===== config.mk =====
export PLATFORM = ihp-sg13g2
export DESIGN_NAME = core_io_slave
export DESIGN_NICKNAME = d
export VERILOG_FILES = /design/src/rtl/io_pkg.sv /design/src/rtl/io_fifo.sv /design/src/rtl/core_io_slave.sv
export SDC_FILE = /design/constraint.sdc
export NUM_CORES = 1
export LEC_CHECK = 0
export BUFFER_PORTS_ARGS = -buffer_cell sg13g2_buf_4
export CAP_MARGIN = 10
export CORE_MARGIN = 20
export CORE_UTILIZATION = 40
export CTS_BUF_LIST = sg13g2_buf_8
export DETAILED_ROUTE_END_ITERATION = 10
export SETUP_SLACK_MARGIN = 0.4
export SYNTH_ARGS = -nofsm -noshare
export SYNTH_HDL_FRONTEND = slang
export SYNTH_SLANG_ARGS = --single-unit

===== constraint.sdc =====
create_clock -name CLK -period 3.74 [get_ports CLK]
set_input_delay 0.374 -clock CLK [delete_from_list [all_inputs] [get_ports CLK]]
set_output_delay 0.374 -clock CLK [all_outputs]
set_load 0.01 [all_outputs]

===== src/rtl/io_pkg.sv =====
// Shared definitions for core_io_slave: register map, STAT bit layout and AXI response codes.
package io_pkg;

  typedef enum logic [1:0] {
    RegRxData = 2'd0,
    RegTxData = 2'd1,
    RegStat   = 2'd2,
    RegCtrl   = 2'd3
  } io_reg_e;

  localparam int unsigned StatTxFull     = 0;
  localparam int unsigned StatRxNonEmpty = 1;
  localparam int unsigned StatRxFull     = 2;
  localparam int unsigned StatTxOvf      = 3;
  localparam int unsigned StatRxOvf      = 4;

  localparam int unsigned CtrlClrBit = 0;

  localparam logic [1:0] RespOkay   = 2'b00;
  localparam logic [1:0] RespSlverr = 2'b10;

endpackage


===== src/rtl/io_fifo.sv =====
// Byte FIFO with power-of-two depth; push and pop may coincide, including at full and at empty.
module io_fifo #(
  parameter int unsigned Depth = 16
) (
  input  logic       clk_i,
  input  logic       rst_ni,
  input  logic       push_i,
  input  logic [7:0] wdata_i,
  input  logic       pop_i,
  output logic [7:0] rdata_o,
  output logic       full_o,
  output logic       empty_o
);

  localparam int unsigned PtrW = $clog2(Depth);

  logic [7:0]      mem_q [Depth];
  logic [PtrW-1:0] wptr_q, rptr_q;
  logic [PtrW:0]   count_q;
  logic            push_ok, pop_ok;

  assign empty_o = (count_q == '0);
  assign full_o  = (count_q == (PtrW+1)'(Depth));
  assign rdata_o = mem_q[rptr_q];

  assign pop_ok  = pop_i & ~empty_o;
  // A pop in the same cycle frees the slot the push needs.
  assign push_ok = push_i & (~full_o | pop_ok);

  always_ff @(posedge clk_i) begin
    if (!rst_ni) begin
      wptr_q  <= '0;
      rptr_q  <= '0;
      count_q <= '0;
    end else begin
      if (push_ok) wptr_q <= wptr_q + 1'b1;
      if (pop_ok)  rptr_q <= rptr_q + 1'b1;
      unique case ({push_ok, pop_ok})
        2'b10:   count_q <= count_q + 1'b1;
        2'b01:   count_q <= count_q - 1'b1;
        default: count_q <= count_q;
      endcase
    end
  end

  always_ff @(posedge clk_i) begin
    if (push_ok) mem_q[wptr_q] <= wdata_i;
  end

endmodule


===== src/rtl/core_io_slave.sv =====
// AXI4-Lite slave bridging byte TX/RX streams through two FIFOs.
// Define IO_SLVERR_EN to report SLVERR on illegal accesses and dropped TX bytes.
module core_io_slave
  import io_pkg::*;
#(
  parameter int unsigned FIFO_DEPTH = 16
) (
  input  logic        CLK,
  input  logic        RST_N,
  input  logic [3:0]  S_AXI_AWADDR,
  input  logic        S_AXI_AWVALID,
  output logic        S_AXI_AWREADY,
  input  logic [31:0] S_AXI_WDATA,
  input  logic [3:0]  S_AXI_WSTB,
  input  logic        S_AXI_WVALID,
  output logic        S_AXI_WREADY,
  output logic [1:0]  S_AXI_BRESP,
  output logic        S_AXI_BVALID,
  input  logic        S_AXI_BREADY,
  input  logic [3:0]  S_AXI_ARADDR,
  input  logic        S_AXI_ARVALID,
  output logic        S_AXI_ARREADY,
  output logic [31:0] S_AXI_RDATA,
  output logic [1:0]  S_AXI_RRESP,
  output logic        S_AXI_RVALID,
  input  logic        S_AXI_RREADY,
  output logic [7:0]  TX_TDATA,
  output logic        TX_TVALID,
  input  logic        TX_TREADY,
  input  logic [7:0]  RX_TDATA,
  input  logic        RX_TVALID,
  output logic        RX_TREADY
);

  logic        awready_q, wready_q, aw_held_q, w_held_q;
  io_reg_e     awreg_q;
  logic [7:0]  wbyte_q;
  logic        wstb0_q;
  logic        bvalid_q, rvalid_q;
  logic [1:0]  bresp_q, rresp_q, bresp_d, rresp_d;
  logic [31:0] rdata_q, rdata_d, stat;
  logic        tx_ovf_q, rx_ovf_q, tx_ovf_d, rx_ovf_d;

  logic        aw_hs, w_hs, b_hs, ar_hs, r_hs, wr_fire;
  io_reg_e     aw_reg_in, wr_reg, rd_reg;
  logic [7:0]  wr_byte, rx_head;
  logic        wr_stb0, wr_err, rd_err, ctrl_clr;
  logic        tx_push, tx_pop, tx_full, tx_empty, tx_drop;
  logic        rx_pop, rx_full, rx_empty, rx_drop;

  logic unused_ok;
  assign unused_ok = ^{S_AXI_AWADDR[1:0], S_AXI_ARADDR[1:0], S_AXI_WDATA[31:8], S_AXI_WSTB[3:1]};

  assign S_AXI_AWREADY = awready_q;
  assign S_AXI_WREADY  = wready_q;
  assign S_AXI_BVALID  = bvalid_q;
  assign S_AXI_BRESP   = bresp_q;
  assign S_AXI_ARREADY = ~rvalid_q;
  assign S_AXI_RVALID  = rvalid_q;
  assign S_AXI_RDATA   = rdata_q;
  assign S_AXI_RRESP   = rresp_q;
  assign RX_TREADY     = 1'b1;
  assign TX_TVALID     = ~tx_empty;

  assign aw_hs = S_AXI_AWVALID & awready_q;
  assign w_hs  = S_AXI_WVALID & wready_q;
  assign b_hs  = bvalid_q & S_AXI_BREADY;
  assign ar_hs = S_AXI_ARVALID & ~rvalid_q;
  assign r_hs  = rvalid_q & S_AXI_RREADY;

  // Either half may come from this cycle's handshake or from the held copy.
  assign aw_reg_in = io_reg_e'(S_AXI_AWADDR[3:2]);
  assign wr_reg    = aw_held_q ? awreg_q : aw_reg_in;
  assign wr_byte   = w_held_q ? wbyte_q : S_AXI_WDATA[7:0];
  assign wr_stb0   = w_held_q ? wstb0_q : S_AXI_WSTB[0];
  assign wr_fire   = (aw_held_q | aw_hs) & (w_held_q | w_hs) & ~bvalid_q;

  assign tx_push  = wr_fire & (wr_reg == RegTxData) & wr_stb0;
  assign tx_pop   = TX_TVALID & TX_TREADY;
  assign tx_drop  = tx_push & tx_full & ~tx_pop;
  assign ctrl_clr = wr_fire & (wr_reg == RegCtrl) & wr_stb0 & wr_byte[CtrlClrBit];

  assign rd_reg  = io_reg_e'(S_AXI_ARADDR[3:2]);
  assign rx_pop  = ar_hs & (rd_reg == RegRxData) & ~rx_empty;
  assign rx_drop = RX_TVALID & rx_full & ~rx_pop;

  // An overflow in the clearing cycle wins over the clear.
  assign tx_ovf_d = (tx_ovf_q & ~ctrl_clr) | tx_drop;
  assign rx_ovf_d = (rx_ovf_q & ~ctrl_clr) | rx_drop;

`ifdef IO_SLVERR_EN
  assign wr_err = (wr_reg == RegRxData) | (wr_reg == RegStat) | tx_drop;
  assign rd_err = (rd_reg == RegTxData);
`else
  assign wr_err = 1'b0;
  assign rd_err = 1'b0;
`endif

  assign bresp_d = wr_err ? RespSlverr : RespOkay;
  assign rresp_d = rd_err ? RespSlverr : RespOkay;

  always_comb begin
    stat                 = '0;
    stat[StatTxFull]     = tx_full;
    stat[StatRxNonEmpty] = ~rx_empty;
    stat[StatRxFull]     = rx_full;
    stat[StatTxOvf]      = tx_ovf_q;
    stat[StatRxOvf]      = rx_ovf_q;
  end

  always_comb begin
    rdata_d = '0;
    unique case (rd_reg)
      RegRxData: rdata_d = rx_empty ? 32'h8000_0000 : {24'h0, rx_head};
      RegStat:   rdata_d = stat;
      default:   rdata_d = '0;
    endcase
  end

  always_ff @(posedge CLK) begin
    if (!RST_N) begin
      awready_q <= 1'b1;
      wready_q  <= 1'b1;
      aw_held_q <= 1'b0;
      w_held_q  <= 1'b0;
      awreg_q   <= RegRxData;
      wbyte_q   <= '0;
      wstb0_q   <= 1'b0;
      bvalid_q  <= 1'b0;
      bresp_q   <= RespOkay;
      rvalid_q  <= 1'b0;
      rresp_q   <= RespOkay;
      rdata_q   <= '0;
      tx_ovf_q  <= 1'b0;
      rx_ovf_q  <= 1'b0;
    end else begin
      tx_ovf_q <= tx_ovf_d;
      rx_ovf_q <= rx_ovf_d;
      if (aw_hs) begin
        aw_held_q <= 1'b1;
        awready_q <= 1'b0;
        awreg_q   <= aw_reg_in;
      end
      if (w_hs) begin
        w_held_q <= 1'b1;
        wready_q <= 1'b0;
        wbyte_q  <= S_AXI_WDATA[7:0];
        wstb0_q  <= S_AXI_WSTB[0];
      end
      // READY stays low after the write executes until the B beat completes.
      if (wr_fire) begin
        aw_held_q <= 1'b0;
        w_held_q  <= 1'b0;
        bvalid_q  <= 1'b1;
        bresp_q   <= bresp_d;
      end
      if (b_hs) begin
        bvalid_q  <= 1'b0;
        awready_q <= 1'b1;
        wready_q  <= 1'b1;
      end
      if (ar_hs) begin
        rvalid_q <= 1'b1;
        rdata_q  <= rdata_d;
        rresp_q  <= rresp_d;
      end else if (r_hs) begin
        rvalid_q <= 1'b0;
      end
    end
  end

  io_fifo #(
    .Depth(FIFO_DEPTH)
  ) u_tx_fifo (
    .clk_i  (CLK),
    .rst_ni (RST_N),
    .push_i (tx_push),
    .wdata_i(wr_byte),
    .pop_i  (tx_pop),
    .rdata_o(TX_TDATA),
    .full_o (tx_full),
    .empty_o(tx_empty)
  );

  io_fifo #(
    .Depth(FIFO_DEPTH)
  ) u_rx_fifo (
    .clk_i  (CLK),
    .rst_ni (RST_N),
    .push_i (RX_TVALID),
    .wdata_i(RX_TDATA),
    .pop_i  (rx_pop),
    .rdata_o(rx_head),
    .full_o (rx_full),
    .empty_o(rx_empty)
  );

endmodule


After elaboration in Yosys (flattened, before gate mapping)
Memory sizes are Yosys's and may differ from the RTL's. A register that Yosys moved wholly into a read port is not among the register bits. Cells that the tools add are included.

Equal/unequal tests: 9. Reductions and logical operators: 8. $add $sub $neg: 8. Bitwise operators: 41. Muxes and demuxes: 17.

Operators by type and width (number): one-hot mux 32 bit (2 select lines) (1); 2-to-1 mux 32 bit (1); AND 1 bit (25); one-hot mux 5 bit (2 select lines) (2); adder 4 x 1 -> 4 bit, second input constant (4); 2-to-1 mux 4 bit (4); adder 5 x 1 -> 5 bit, second input constant (2); equality test 5 bit, second input constant (2); logical NOT 5 bit (2); inverter 1 bit (10); subtractor 5 x 1 -> 5 bit, second input constant (2); equality test 2 bit, second input constant (4); 2-to-1 mux 8 bit (1); 2-to-1 mux 1 bit (7); equality test 2 x 1 -> 1 bit, second input constant (3); OR 1 bit (6); nonzero test 2 bit (3); OR reduction 2 bit (2); logical NOT 2 bit (1); 2-to-1 mux 2 bit (1).

Word-level logic and storage cells: 103. RAM bits: 256. Memories kept: 2. Bits of input ports: 61. Register bits after elaboration: 77.

Memories: u_rx_fifo.mem_q (words 16, bits a word 8, read ports 1, clocked after memory_dff 1, write ports 1, RTL line io_fifo.sv:17) `logic [7:0] mem_q [Depth];`; u_tx_fifo.mem_q (words 16, bits a word 8, read ports 1, clocked after memory_dff 1, write ports 1, RTL line io_fifo.sv:17).

Depth between registers and ports, before layout
Gate-level depths: netlist (run 1).

Word-level depth: 10. Depth in mapped cells: 12. Mapped depth without buffers: 6.

Modules after synthesis
From an unflattened synthesis (run 1), not the netlist that was laid out.

Cell total of the unflattened synthesis: 1110. Area total of the unflattened synthesis: 27981.1 um^2.

Modules (own cells, without submodules): io_fifo (u_rx_fifo) (cells an instance 466, area an instance 12639.0 um^2, instances 1, seq. area each 7103.4 um^2); io_fifo (u_tx_fifo) (cells an instance 465, area an instance 12620.9 um^2, instances 1, seq. area each 7103.4 um^2); core_io_slave (cells an instance 179, area an instance 2721.3 um^2, instances 1, seq. area each 1371.7 um^2).

Worst setup path before layout (run 1)
OpenSTA, ideal clock, no wires.

Path type: input -> register. Start: in S_AXI_AWVALID. End: mem u_tx_fifo.mem_q[8][7]. Data arrival time: 1.471 ns. Cell stages on the path: 11. Library setup time: 0.130 ns. Buffers on the path: 6. Slack: 2.139 ns. Cell sequence: buf_4 a21o_1 and4_1 buf_8 and2_1 buf_8 buf_16 nand4_1 buf_8 buf_16 o21ai_1.

Cells in the longest elaborated chain, start to end: 9.

RTL lines: from (decl) (RTL line core_io_slave.sv:11) `input logic S_AXI_AWVALID,`; AND 1 bit (RTL line core_io_slave.sv:65) `assign aw_hs = S_AXI_AWVALID & awready_q;`; OR 1 bit (RTL line core_io_slave.sv:76) `assign wr_fire = (aw_held_q | aw_hs) & (w_held_q | w_hs) & ~bvalid_q;`; AND 1 bit (2 in series) (RTL line core_io_slave.sv:76); AND 1 bit (2 in series) (RTL line core_io_slave.sv:78) `assign tx_push = wr_fire & (wr_reg == RegTxData) & wr_stb0;`; AND 1 bit (RTL line io_fifo.sv:28) `assign push_ok = push_i & (~full_o | pop_ok);`; 2-to-1 mux 1 bit (RTL line io_fifo.sv:47) `if (push_ok) mem_q[wptr_q] <= wdata_i;`; 2-to-1 mux 1 bit (implied by the code) (RTL line io_fifo.sv:47); to (decl) (RTL line io_fifo.sv:17).

Every way passes these cells.

==> results.json, run 1 <==
{
  "grt_use_total_pct": 6.67,
  "port_buffers": 52,
  "r2r_cells": 6,
  "grt_overflow": 0,
  "period_minus_slack_ps": 2360,
  "start_util_pct": 40.7,
  "power_mw": 7.82,
  "routed_wl_um": 47500,
  "syn_to_final_growth_pct": 11.3,
  "tapCellCount": 0,
  "root_buffer": "buf_8",
  "synth_xor_area_share_pct": 1.19,
  "r2r-end": "u_rx_fifo.mem_q[11][5]",
  "antenna_cells": 0,
  "synth.most_common_cell": "dfrbpq_1",
  "crit_path_end_kind": "primary output",
  "route.detailed.drc": 0,
  "grt_pass1_wl_um": 72400,
  "die_x_um": 305,
  "num_rows": 69,
  "dp_cells": 1548,
  "vias": 9308,
  "p_leak_nw": 2520,
  "numCtsBuffers": 49,
  "crit_chain": "buf_1 -> buf_2 -> buf_1 -> mux4_1 -> mux4_1 -> buf_4",
  "ctsHtreeMaxLevel": 3,
  "tightest_slew_ps": 837,
  "yosys.area.top_type": "dfrbpq_1",
  "synth_warnings": 1,
  "max-vdd-ir-drop_mv": 5.04,
  "num-nets-final": 1660,
  "die_h_um": 305,
  "cts_max_path_buffers": 3,
  "synth_compound_area_share_pct": 5.97,
  "slowest_stage": "dfrbpq_1",
  "worst_r2r_startpoint": "S_AXI_RVALID",
  "synth_simple_gate_area_share_pct": 8.40,
  "start_kind": "flop",
  "synth_comb_area_leader": "multiplexers",
  "grt_pass1_vias": 9938,
  "worst-setup-path-type": "flop to primary output",
  "cp.required_ps": 3370,
  "fp.coreArea_um2": 69000,
  "boundaryPins": 112,
  "slowest_delay_ps": 310,
  "ys_seq_elements": 318,
  "synthTopCellsByCount": "dfrbpq_1, mux2_1, nand2_1, o21ai_1, buf_1",
  "synth.distinct_cells": 38,
  "seq_area_frac_synth_pct": 55.5,
  "slew_headroom_pct": 66.6,
  "status": "finished, final reports clean",
  "dr.first_iter.drc_count": 336,
  "syn_area_per_cell_um2": 23.1,
  "seqCellArea_um2": 15600,
  "netlist_top_cells_area": "dfrbpq_1, mux2_1, mux4_1",
  "vias_per_cell": 5.82,
  "nFillCells": 3921,
  "fin_tns_setup_ps": 0,
  "grt_max_degree": 9,
  "hpwl_um": 35400,
  "clock_sinks": 318,
  "final_cells": 1599,
  "synthMuxAreaShare_pct": 21.7,
  "cp_max_fo": 8,
  "synthesis.area_um2": 28100,
  "postSynthCellCount": 1213,
  "multiInputGateArea_um2": 10400,
  "cts_tree": "done",
  "clock_latency_ps": 300,
  "critPathBufInv": 4,
  "ant_nets": 0,
  "slew_viol_final": 0,
  "max_cap_viol_count": 0,
  "crit_family": "buffers and inverters",
  "fin_skew_ps": 12.3,
  "hold_end": "S_AXI_AWREADY",
  "holdBufCountCts": 0,
  "cts_resized": 0,
  "period_share_pct": 63.0,
  "max_clock_freq_ghz": 0.424,
  "gp_congestion": 0.495,
  "dr.pass1.iters": 4,
  "synth_top_area_share_pct": 55.5,
  "min_from": "S_AXI_AWVALID",
  "synth-main-ff-cell": "dfrbpq_1",
  "hold_path_class": "primary input to flop",
  "fp.dieArea_um2": 92900,
  "antenna_found_initial": 0,
  "drv_fanout": 0,
  "hold_depth": 2,
  "drive_gt1_share_pct": 7.69,
  "arrival_ps": 1980,
  "reg2reg_slack_ps": 1560,
  "cts.reportedPaths.clkPinSlew_ps": 40,
  "setup_viol": 0,
  "rsz0062_at_grt": "false",
  "pwr_density_cell_nw_per_um2": 250,
  "wire_per_inst_um": 29.7,
  "postCtsSetupRepairBufs": 0,
  "hold_viol_final": 0
}
[layout make-up]
cell class                      count  share of cell area, %
Clock buffer                       49                   3.70
Sequential cell                   318                   49.9
Multi-Input combinational cell    723                   33.4
Timing Repair Buffer              144                   4.56
Inverter                           17                  0.308
Clock inverter                      2                 0.0349
Tie cell                          346                   8.04
[layout by cell type, fill, tap and decap left out, drive strengths merged]
cell / count
mux2: 169
xor2: 10
or2: 5
o21ai: 109
inv: 19
xnor2: 13
mux4: 79
nor2b: 8
dfrbpq: 318
nand4: 20
and3: 3
and4: 3
nand3b: 1
a21o: 13
nand3: 26
and2: 18
tielo: 27
nand2: 123
buf: 193
nor3: 9
nor4: 5
a221oi: 4
nand2b: 5
tiehi: 319
a22oi: 7
nor2: 51
a21oi: 42
[cells by family (layout without fill, tap and decap cells)]
family	Yosys count	in the layout
compound gates	175	175
xor+xnor	23	23
buf+inv	170	212
flops	318	318
mux	248	248
other cells	2	346
simple gates	277	277
[registers in the layout (all words and copies together) (netlist names), 2 cells and up, named ones only]
register / count
u_tx_fifo.wptr_q: 4
wbyte_q: 8
u_rx_fifo.wptr_q: 4
u_rx_fifo.count_q: 5
u_rx_fifo.rptr_q: 4
u_tx_fifo.count_q: 5
u_tx_fifo.rptr_q: 4
u_rx_fifo.mem_q: 128
S_AXI_RDATA: 9
u_tx_fifo.mem_q: 128
awreg_q: 2
[where the power goes]
group,switching [mW],internal [mW]
combinational,0.424,0.523
clock,0.834,0.968
sequential,0.119,4.95
[worst register-to-register path, stage delays in order (launching register included)]
cell and delay (ps):
dfrbpq_1 200, nor2b_1 260, nand2_2 200, a21oi_2 200
nand3_1 210, nor2_1 690, mux2_1 300
[through the flow]
step           hold WS [ps]  cell area (µm²)  setup slack (ps)  util, %
2_1_floorplan           262            30600              2140        -
3_3_place_gp            272            30100              1320     43.6
3_5_place_dp            275            30100              1290     43.6
4_1_cts                 214            31200              1310     45.3
5_1_grt                 201            31200              1200     45.3
6_report                243            31200              1380     45.3
[routing by layer]
| layer | vias to the layer above | track usage (%) | routed length (µm) |
|---|---|---|---|
| Metal2 | 4181 | 17.1 | 27000 |
| Metal1 | 5019 | - | - |
| Metal5 | - | 0 | 0 |
| Metal3 | 108 | 10.2 | 19700 |
| Metal4 | 0 | 0.0642 | 822 |
[how the worst max path moves through the flow]
stage,startpoint,endpoint,slack (ps),cells past startpoint
detailed placement,S_AXI_ARVALID,u_rx_fifo.mem_q[9][1],1290,7
CTS,flop,TX_TDATA[7],1310,6
finish,flop,TX_TDATA[0],1380,6
floorplan,S_AXI_AWVALID,u_tx_fifo.mem_q[8][7],2140,11
global route,flop,TX_TDATA[7],1200,6
global placement,S_AXI_ARVALID,u_rx_fifo.mem_q[9][3],1320,7
Note: power is estimated with default switching activity, not from simulation.
==> inputs of run 2 (changes only) <==
clock period = 2 ns   (was 3.74 ns; I/O delays follow)
==> results.json, run 2 (synthesis gave the netlist of run 1 again) <==
{
  "grtUsagemetal4_pct": 0.124,
  "layout_commonest_cell": "tiehi",
  "arrival_ps": 1320,
  "grt_max_degree": 9,
  "dr.first_iter.drc_count": 359,
  "cts_max_path_buffers": 3,
  "rsz0062_at_grt": "true",
  "cp.required_ps": 1800,
  "grt_pass1_vias": 10108,
  "grt_use_total_pct": 6.75,
  "fin_ws_ps": 478,
  "root_buffer": "buf_8",
  "metal3_usage_pct": 10.3,
  "die_h_um": 305,
  "wire_per_inst_um": 29.1,
  "grt_most_used_layer": "Metal2",
  "hpwl_um": 36500,
  "clock_sinks": 318,
  "tightest_slew_ps": 463,
  "vias": 9642,
  "ant_nets": 0,
  "grt_overflow": 0,
  "max_cap_viol_count": 0,
  "final_cell_mix": "tiehi, dfrbpq_1, mux2_1",
  "crit_path_end_kind": "primary output",
  "clock_latency_ps": 300,
  "gp_congestion": 0.491,
  "fp.dieArea_um2": 92900,
  "max_clock_freq_ghz": 0.657,
  "seqCellArea_um2": 15600,
  "holdBufCountCts": 0,
  "dr.pass1.iters": 4,
  "boundaryPins": 112,
  "period_share_pct": 76.1,
  "vias_per_cell": 5.79,
  "p_leak_nw": 2480,
  "syn_to_final_growth_pct": 14.4,
  "final_util_pct": 46.6,
  "metal2_usage_pct": 17.3,
  "hold_viol_final": 0,
  "cts.reportedPaths.clkPinSlew_ps": 30,
  "period_minus_slack_ps": 1520,
  "slew_viol_final": 0,
  "drv_fanout": 0,
  "setup_viol": 0,
  "slew_headroom_pct": 81.5,
  "fin_skew_ps": 8.55,
  "routed_wl_um": 48400,
  "dpl_cell_area_um2": 30500,
  "grt_pass1_wl_um": 73300,
  "drive_gt1_share_pct": 11.6,
  "die_x_um": 305,
  "final_area_um2": 32100,
  "nFillCells": 3906,
  "num_rows": 69,
  "fin_tns_setup_ps": 0,
  "start_kind": "flop",
  "status": "finished, final reports clean",
  "multiInputGateArea_um2": 10500,
  "tapCellCount": 0,
  "worst-setup-path-type": "flop to primary output",
  "antenna_cells": 0,
  "numCtsBuffers": 49,
  "num-nets-final": 1728,
  "port_buffers": 52,
  "max-vdd-ir-drop_mv": 11.4,
  "cts_tree": "done",
  "start_util_pct": 40.7,
  "route.detailed.drc": 0,
  "antenna_found_initial": 0,
  "cp_max_fo": 8,
  "hold_path_class": "primary input to flop",
  "fp.coreArea_um2": 69000,
  "ctsHtreeMaxLevel": 3,
  "dpl_worst_slack_ps": 210,
  "pwr_density_cell_nw_per_um2": 456
}
[run 2: cell type report]
type | count | share of cell area (%)
clock inverter | 1 | 0.0226
inverter | 17 | 0.299
timing repair buffer | 212 | 7.14
clock buffer | 49 | 3.60
tie | 346 | 7.82
multi-input combinational | 723 | 32.6
sequential | 318 | 48.5
[run 2: routing by layer]
metal | part of all wire [%] | wire [µm]
Metal4 | 1.8 | 893
Metal2 | 57 | 27400
Metal3 | 42 | 20100
Metal5 | 0.0083 | 4
[run 2: path summary, 6_finish.rpt]
check	startpoint	slack, ps	end	cells after the start
max	flop	480	TX_TDATA[6]	5
min	S_AXI_WVALID	70	S_AXI_WREADY	2
max reg2reg	S_AXI_RVALID	480	u_rx_fifo.mem_q[10][2]	8
min reg2reg	u_tx_fifo.mem_q[13][3]	280	u_tx_fifo.mem_q[13][3]	2
[run 2: metrics by stage]
stage | std cells | total power, mW | hold slack [ps]
after detailed placement | 1587 | 11.3 | 276
final | 1666 | 14.7 | 69.5
after global routing | 1666 | 15.1 | 37.7
after global placement | 1587 | 11.3 | 270
after CTS | 1652 | 14.7 | 34.1
after floorplan | 1557 | 10.9 | 262
[run 2: repair_timing]
item | in CTS | in global routing
gates resized for setup | 16 | 36
pin swaps | 3 | 3
setup endpoints to repair | 208 | 213
setup buffers | 15 | 14
[run 2: power by group]
part / total [mW] / switching [mW] / internal [mW]
registers: 9.48 / 0.223 / 9.25
logic: 1.81 / 0.795 / 1.01
clock network: 3.37 / 1.56 / 1.81
total: 14.7 / 2.58 / 12.1
[run 2: worst max-delay path: stages, from the launching register on]
cell	delay, ps
dfrbpq_2	280
buf_8	150
buf_1	100
mux4_1	230
mux4_1	180
buf_4	90
==> inputs of run 3 (changes only) <==
ABC_AREA = 1   (was not set)
clock period = 1.4 ns   (was 2 ns; I/O delays follow)
==> results.json, run 3 <==
{
  "status": "finished with violations",
  "violations": "setup timing",
  "slew_viol_final": 0,
  "rsz0062_at_grt": "true",
  "grt_use_total_pct": 7.96,
  "power_frac_comb_pct": 14.9,
  "synth_warnings": 1,
  "crit_path_end_kind": "primary output",
  "dpl_worst_slack_ps": -60.9,
  "period_minus_slack_ps": 1530,
  "p_seq_share_pct": 62.4,
  "fp.dieArea_um2": 92500,
  "start_util_pct": 40.6,
  "seq_area_frac_synth_pct": 55.9,
  "reg2reg_slack_ps": -20,
  "dpl_cell_area_um2": 32700,
  "min_from": "S_AXI_WDATA[4]",
  "ctsHtreeMaxLevel": 3,
  "yosys.area.top_type": "dfrbpq_1",
  "dr_wl_metal3_um": 24800,
  "r2r-end": "awreg_q[1]",
  "fin_ws_ps": -128,
  "grt_pass1_wl_um": 89300,
  "r2r_cells": 17,
  "worst-setup-path-type": "flop to primary output",
  "whs_ps": 32.6,
  "gp_congestion": 0.500,
  "hold_depth": 3,
  "cts_max_path_buffers": 3,
  "hold_viol_final": 0,
  "hpwl_um": 41800,
  "synth.distinct_cells": 30,
  "p_leak_nw": 2190,
  "netlist_top_cells_area": "dfrbpq_1, o21ai_1, nand2_1",
  "syn_area_per_cell_um2": 15.4,
  "die_x_um": 304,
  "drv_fanout": 0,
  "numCtsBuffers": 49,
  "route.metal4.wl_um": 1630,
  "vias": 13667,
  "max_cap_viol_count": 0,
  "synthesis.area_um2": 27900,
  "pwr_density_cell_nw_per_um2": 573,
  "dr.pass1.iters": 5,
  "postSynthCellCount": 1816,
  "drt-metal2-wl_um": 31200,
  "fin_skew_ps": 12.7,
  "cp_max_fo": 8,
  "seqCellArea_um2": 15600,
  "num-nets-final": 2567,
  "ant_nets": 0,
  "period_share_pct": 109,
  "final_area_um2": 37500,
  "hold_path_class": "primary input to flop",
  "multiInputGateArea_um2": 10800,
  "worst_r2r_startpoint": "S_AXI_AWREADY",
  "routed_wl_um": 57700,
  "synth_top_area_share_pct": 55.9,
  "antenna_cells": 0,
  "synth.most_common_cell": "o21ai_1",
  "dr.first_iter.drc_count": 593,
  "clockPowerShare_pct": 22.7,
  "nFillCells": 3751,
  "drive_gt1_share_pct": 21.4,
  "wire_per_inst_um": 23.0,
  "clock_latency_ps": 310,
  "synth-main-ff-cell": "dfrbpq_1",
  "cts.reportedPaths.clkPinSlew_ps": 30,
  "arrival_ps": 1390,
  "ys_seq_elements": 318,
  "route.detailed.drc": 0,
  "max-vdd-ir-drop_mv": 10.9,
  "layout_commonest_cell": "o21ai_1",
  "switching_share_pct": 20.4,
  "grt_pass1_vias": 13724,
  "boundaryPins": 112,
  "slew_headroom_pct": 86.5,
  "syn_to_final_growth_pct": 34.6,
  "final_cell_mix": "o21ai_1, tiehi, dfrbpq_1",
  "tightest_slew_ps": 339,
  "port_buffers": 52,
  "p_sw_mw": 4.38,
  "cp.required_ps": 1260,
  "grt_overflow": 0,
  "root_buffer": "buf_8",
  "die_h_um": 304,
  "p_int_mw": 17.1,
  "antenna_found_initial": 0,
  "cts_tree": "done",
  "synthTopCellsByCount": "o21ai_1, nand2_1, dfrbpq_1, a21oi_1, inv_1",
  "start_kind": "flop",
  "setup_viol": 12,
  "num_rows": 69,
  "clock_sinks": 318,
  "max_clock_freq_ghz": 0.654,
  "vias_per_cell": 5.46,
  "tapCellCount": 0,
  "grt_max_degree": 9,
  "hold_end": "wbyte_q[4]",
  "fp.coreArea_um2": 68700
}
## run 3: routing by layer
metal | part of all wire [%] | vias up | track usage (%)
Metal5 | 0 | - | 0
Metal3 | 43 | 264 | 12.8
Metal4 | 2.8 | 0 | 0.197
Metal1 | - | 7276 | -
Metal2 | 54 | 6127 | 19.5
## run 3: cell type report
cell class	instances	share of cell area (%)
Sequential cell	318	41.6
Multi-Input combinational cell	1177	28.7
Timing Repair Buffer	456	17.5
Tie cell	346	6.69
Clock buffer	49	3.08
Inverter	158	2.46
Clock inverter	1	0.0193
## run 3: cell families after synthesis
kind of cell           count (synthesis)  synth area share (%)
XOR/XNOR                               2                 0.104
buffers and inverters                319                  7.85
AO/OA/AOI/OAI                        580                  19.1
other                                  2                0.0520
AND/OR/NAND/NOR                      595                  17.0
flip-flops                           318                  55.9
## run 3: what timing repair did
action,CTS,global route
cloned,0,0
endpoints found under the setup margin,300,314
hold buffers,4,3
pin swaps,89,64
hold endpoints to repair,4,3
setup buffers,88,36
resized for setup,291,119
## run 3: critical path: stages, from the launching register on
cell and delay [ps]:
dfrbpq_2 220, buf_8 100, buf_16 80, buf_16 70, buf_2 100, nand2_2 60, a21oi_1 80, a22oi_1 100
o21ai_1 140, buf_4 130
## run 3: worst max-delay path by stage
stage,from,endpoint,slack (ps)
after floorplan,S_AXI_AWREADY,u_tx_fifo.mem_q[7][6],20
after global placement,aw_held_q,u_tx_fifo.mem_q[5][0],-40
after detailed placement,aw_held_q,u_tx_fifo.mem_q[5][7],-60
after CTS,flop,TX_TDATA[1],-160
after global routing,flop,TX_TDATA[1],-240
final,flop,TX_TDATA[2],-130
## run 3: through the flow
stage / utilization (%) / total power, mW / TNS, ps / instances
after floorplan: - / 15.2 / 0 / 2160
after global placement: 47.6 / 16.2 / -850 / 2323
after detailed placement: 47.6 / 16.3 / -2500 / 2324
after CTS: 53.1 / 21.4 / -1180 / 2466
after global routing: 54.6 / 22.3 / -12590 / 2505
final: 54.6 / 21.5 / -741 / 2505
## run 3: power groups by stage
| stage | Combinational, mW | Sequential (mW) | Clock, mW |
|---|---|---|---|
| after floorplan | 1.74 | 13.5 | 0 |
| after global placement | 2.70 | 13.5 | 0 |
| after detailed placement | 2.75 | 13.5 | 0 |
| after CTS | 3.04 | 13.4 | 4.94 |
| after global routing | 3.55 | 13.5 | 5.27 |
| final | 3.21 | 13.4 | 4.87 |
